<file path="src/rtl/fetch_unit.sv">
// Instruction fetch sequencer: drives the program ROM address, registers each
// fetched word into a valid/ready output stage, handles redirects and halt words.
module fetch_unit #(
    parameter int          START_ADDR    = 0,
    parameter int          ROM_DEPTH     = 16,
    parameter logic [15:0] HALT_OPERATOR = 16'hFFFF
) (
    input  logic        clk,
    input  logic        rst_n,
    input  logic        start,
    output logic [15:0] rom_addr,
    input  logic [15:0] rom_operator,
    input  logic [15:0] rom_operand,
    output logic        instr_valid,
    input  logic        instr_ready,
    output logic [15:0] instr_operator,
    output logic [15:0] instr_operand,
    output logic [15:0] instr_pc,
    input  logic        redirect_valid,
    input  logic [15:0] redirect_addr,
    output logic        busy,
    output logic        halted
);

    // PC is carried 16 bits wide with every bit above the ROM index held at zero,
    // so masking gives both the modulo-ROM_DEPTH wrap and the zero extension.
    localparam logic [15:0] ADDR_MASK = 16'(ROM_DEPTH - 1);
    localparam logic [15:0] START_PC  = 16'(START_ADDR) & ADDR_MASK;

    typedef enum logic [1:0] {
        IDLE = 2'd0,
        RUN  = 2'd1,
        HALT = 2'd2
    } state_t;

    state_t      state_reg, state_next;
    logic [15:0] pc_reg, pc_next;
    logic        valid_reg, valid_next;
    logic [15:0] operator_reg, operator_next;
    logic [15:0] operand_reg, operand_next;
    logic [15:0] ipc_reg, ipc_next;
    logic        load;

    assign load = !valid_reg || instr_ready;

    always_ff @(posedge clk) begin
        if (!rst_n) begin
            state_reg    <= IDLE;
            pc_reg       <= START_PC;
            valid_reg    <= 1'b0;
            operator_reg <= 16'h0000;
            operand_reg  <= 16'h0000;
            ipc_reg      <= 16'h0000;
        end else begin
            state_reg    <= state_next;
            pc_reg       <= pc_next;
            valid_reg    <= valid_next;
            operator_reg <= operator_next;
            operand_reg  <= operand_next;
            ipc_reg      <= ipc_next;
        end
    end

    always_comb begin
        state_next    = state_reg;
        pc_next       = pc_reg;
        valid_next    = valid_reg;
        operator_next = operator_reg;
        operand_next  = operand_reg;
        ipc_next      = ipc_reg;
        case (state_reg)
            IDLE, HALT: begin
                if (start) begin
                    state_next = RUN;
                    pc_next    = START_PC;
                    valid_next = 1'b0;
                end
            end
            RUN: begin
                // Redirect wins over any load; a held word is simply discarded.
                if (redirect_valid) begin
                    pc_next    = redirect_addr & ADDR_MASK;
                    valid_next = 1'b0;
                end else if (load) begin
                    if (rom_operator == HALT_OPERATOR) begin
                        state_next = HALT;
                        valid_next = 1'b0;
                    end else begin
                        operator_next = rom_operator;
                        operand_next  = rom_operand;
                        ipc_next      = pc_reg;
                        valid_next    = 1'b1;
                        pc_next       = (pc_reg + 16'd1) & ADDR_MASK;
                    end
                end
            end
            default: begin
                state_next = IDLE;
            end
        endcase
    end

    assign rom_addr       = pc_reg;
    assign instr_valid    = valid_reg;
    assign instr_operator = operator_reg;
    assign instr_operand  = operand_reg;
    assign instr_pc       = ipc_reg;
    assign busy           = (state_reg == RUN);
    assign halted         = (state_reg == HALT);

endmodule

</file>
<file path="config.mk">
export PLATFORM = asap7
export DESIGN_NAME = fetch_unit
export DESIGN_NICKNAME = d
export VERILOG_FILES = /design/src/rtl/fetch_unit.sv
export SDC_FILE = /design/constraint.sdc
export NUM_CORES = 1
export LEC_CHECK = 0
export ABC_AREA = 0
export BUFFER_PORTS_ARGS = -buffer_cell BUFx4_ASAP7_75t_R
export CORE_ASPECT_RATIO = 1.2
export CORE_MARGIN = 2
export CORE_UTILIZATION = 51
export CORNER = TC
export DETAILED_ROUTE_END_ITERATION = 6
export MAX_ROUTING_LAYER = M5
export PLACE_DENSITY = 0.93
export SYNTH_ARGS = -nofsm -noshare
export SYNTH_HDL_FRONTEND = slang
export SYNTH_SLANG_ARGS = --single-unit
</file>
<file path="constraint.sdc">
# times in ps, capacitances in fF
create_clock -name clk -period 440 [get_ports clk]
set_input_delay 22 -clock clk [delete_from_list [all_inputs] [get_ports clk]]
set_output_delay 22 -clock clk [all_outputs]
set_load 0.5 [all_outputs]
</file>
==> out/qor.yml <==
core_um2: 59.7
fmax_mhz: 3420
finalHoldViolCount: 0
netlist_area_um2: 31.6
place.port_buffers: 83
initial_core_util_pct: 52.9
io_pins: 120
vias: 2484
drive_gt1_share_pct: 49.1
clock_power_share_pct: 25.3
endpoint_kind: "register"
chipWidth_um: 11.2
p_switching_mw: 0.0617
path_buf_inv: 2
p_sw_share_pct: 25.1
dr.pass1.iters: 4
yosysUniqueCellTypes: 24
first_global_vias: 2440
grtUsageTotal_pct: 9.02
cts.htree.levels: 2
wl_per_cell_um: 1.96
ant_nets: 0
ir_drop_mv: 1.50
seqPwrFrac_pct: 52.3
synthToLayoutAreaGrowth_pct: 31.6
fin_area_um2: 41.5
synthArstFlopShare_pct: 0
synth_ff_type: "DFFHQNx1"
cts_inserted_buffers: 5
p_total_mw: 0.246
fin_cells: 408
syn_avg_cell_area_um2: 0.124
slew_headroom_pct: 54.7
grt-ovfl-total: 0
status: "completed"
cp_slowest_cell: "DFFHQNx1"
crit_family: "simple AND/OR/NAND/NOR gates"
p_leak_nw: 39.7
post_dp_cell_area_um2: 39.7
root_buffer: "BUFx2"
synth_common_cells: "INVx1, DFFHQNx1, OA211x2"
path_max_fanout: 16
dp.final_hpwl_um: 617
clock_path_buffers: 2
dp_cells: 384
cts_tree: "done"
grt_max_degree: 47
tightestPinTransition_ps: 145
syn_inst: 254
synth_seq_cells: 43
post-cts-setup-buffer-count: 0
grt_pass1_wl_um: 1240
drv_slew: 0
arrival_ps: 346
setup_tns_ps: 0
placementRows: 31
crit_required_ps: 493
die_y_um: 12.6
routed_wirelength_um: 798
final_nets: 398
grt_setup_unrepaired: "false"
path_clk_slew_ps: 38
finalSetupViolations: 0
seq_area_frac_synth_pct: 39.7
yosysWarnings: 1
gp_congestion: 0.577
power_density_mw_per_mm2: 5910
yosysMostFrequentCell: "INVx1"
fin_crit_sh_pct: 66.5
critical_path_class: "reg2reg"
antennaDiodeCount: 0
min_period_ps: 293
start_kind: "register"
cts_sinks: 43
skew_ps: 4.52
synth.area.top_cells: "DFFHQNx1, OA211x2, BUFx2"
min-delay-path-class: "in2reg"
comb_power_share_pct: 22.4
p_int_mw: 0.184
critPathMaxStageDelay_ps: 84
drtIter0Drc: 81
yosys.area.top_type_share_pct: 39.7
crit_chain: "INVx2 > OR4x1 > BUFx3 > OR2x2 > OA211x2"
clk_latency_ps: 55
max_cap_violations: 0
drc: 0
post_drt_via_cell_ratio: 6.09
dieArea_um2: 141
yosys.area.top_type: "DFFHQNx1"
## metal layers
metal  part of all wire (%)  track usage [%]  routed length [um]  vias to the layer above
M6                        0                -                   0                        0
M1                        -                -                   -                     1004
M3                       45             12.9                 359                      165
M2                       34             13.4                 268                     1241
M4                       10             3.18                  82                       74
M7                        0                -                   0                        -
M5                       11             4.78                  87                        0
## power groups by stage
stage | clock network (mW) | registers [mW] | logic (mW)
finish | 0.0621 | 0.129 | 0.0550
CTS | 0.0627 | 0.129 | 0.0552
detailed placement | 0 | 0.134 | 0.0526
floorplan | 0 | 0.133 | 0.0329
global placement | 0 | 0.134 | 0.0521
global route | 0.0660 | 0.129 | 0.0585
## worst register-to-register path: cells and delay by family (launching register included)
family	cells	stage delay, ps
buf+inv	2	63
flops	1	84
compound gates	1	46
simple gates	2	98
## final timing paths
kind | from | end | slack (ps) | depth (start not counted)
max reg2reg | state_reg[1] | instr_operand[12] | 147 | 5
min | start | state_reg[0] | 7 | 3
min reg2reg | instr_operator[3] | instr_operator[3] | 74 | 2
max | state_reg[1] | instr_operand[12] | 147 | 5
## through the flow
step                      hold WS (ps)  setup WS (ps)  utilization [%]
after detailed placement          65.4            135             66.5
after floorplan                   41.4            191                -
after global placement            65.3            135             66.5
after CTS                         6.68            153             69.6
final                             7.20            147             69.6
after global routing              2.98            141             69.6
## placed cells by master, fill, tap and decap left out, drive strengths merged, types with 6 or more instances in the layout
| master | n |
|---|---|
| AND2 | 10 |
| BUF | 111 |
| TIELO | 24 |
| OA211 | 37 |
| OR3 | 21 |
| OAI21 | 16 |
| AND4 | 9 |
| AO32 | 6 |
| INV | 45 |
| DFFHQN | 43 |
## what timing repair did
item	in CTS	in global routing
hold endpoints to repair	16	0
resized for setup	0	0
hold buffers	16	0
## kinds of logic (layout without fill, tap and decap cells)
| group | after synthesis | in the layout | synth area share (%) |
|---|---|---|---|
| buffers and inverters | 87 | 156 | 17.5 |
| AO/OA/AOI/OAI | 72 | 72 | 28.0 |
| AND/OR/NAND/NOR | 51 | 51 | 14.6 |
| flip-flops | 43 | 43 | 39.7 |
| other | 1 | 24 | 0.139 |
## area by class of cell
class,count,area [um^2]
Clock buffer,8,0.714
Fill cell,318,18.1
Inverter,45,1.98
Multi-Input combinational cell,123,13.5
Sequential cell,43,12.5
Tap cell,62,1.81
Tie cell,24,1.05
Timing Repair Buffer,103,9.99
(Power assumes the default switching activity.)
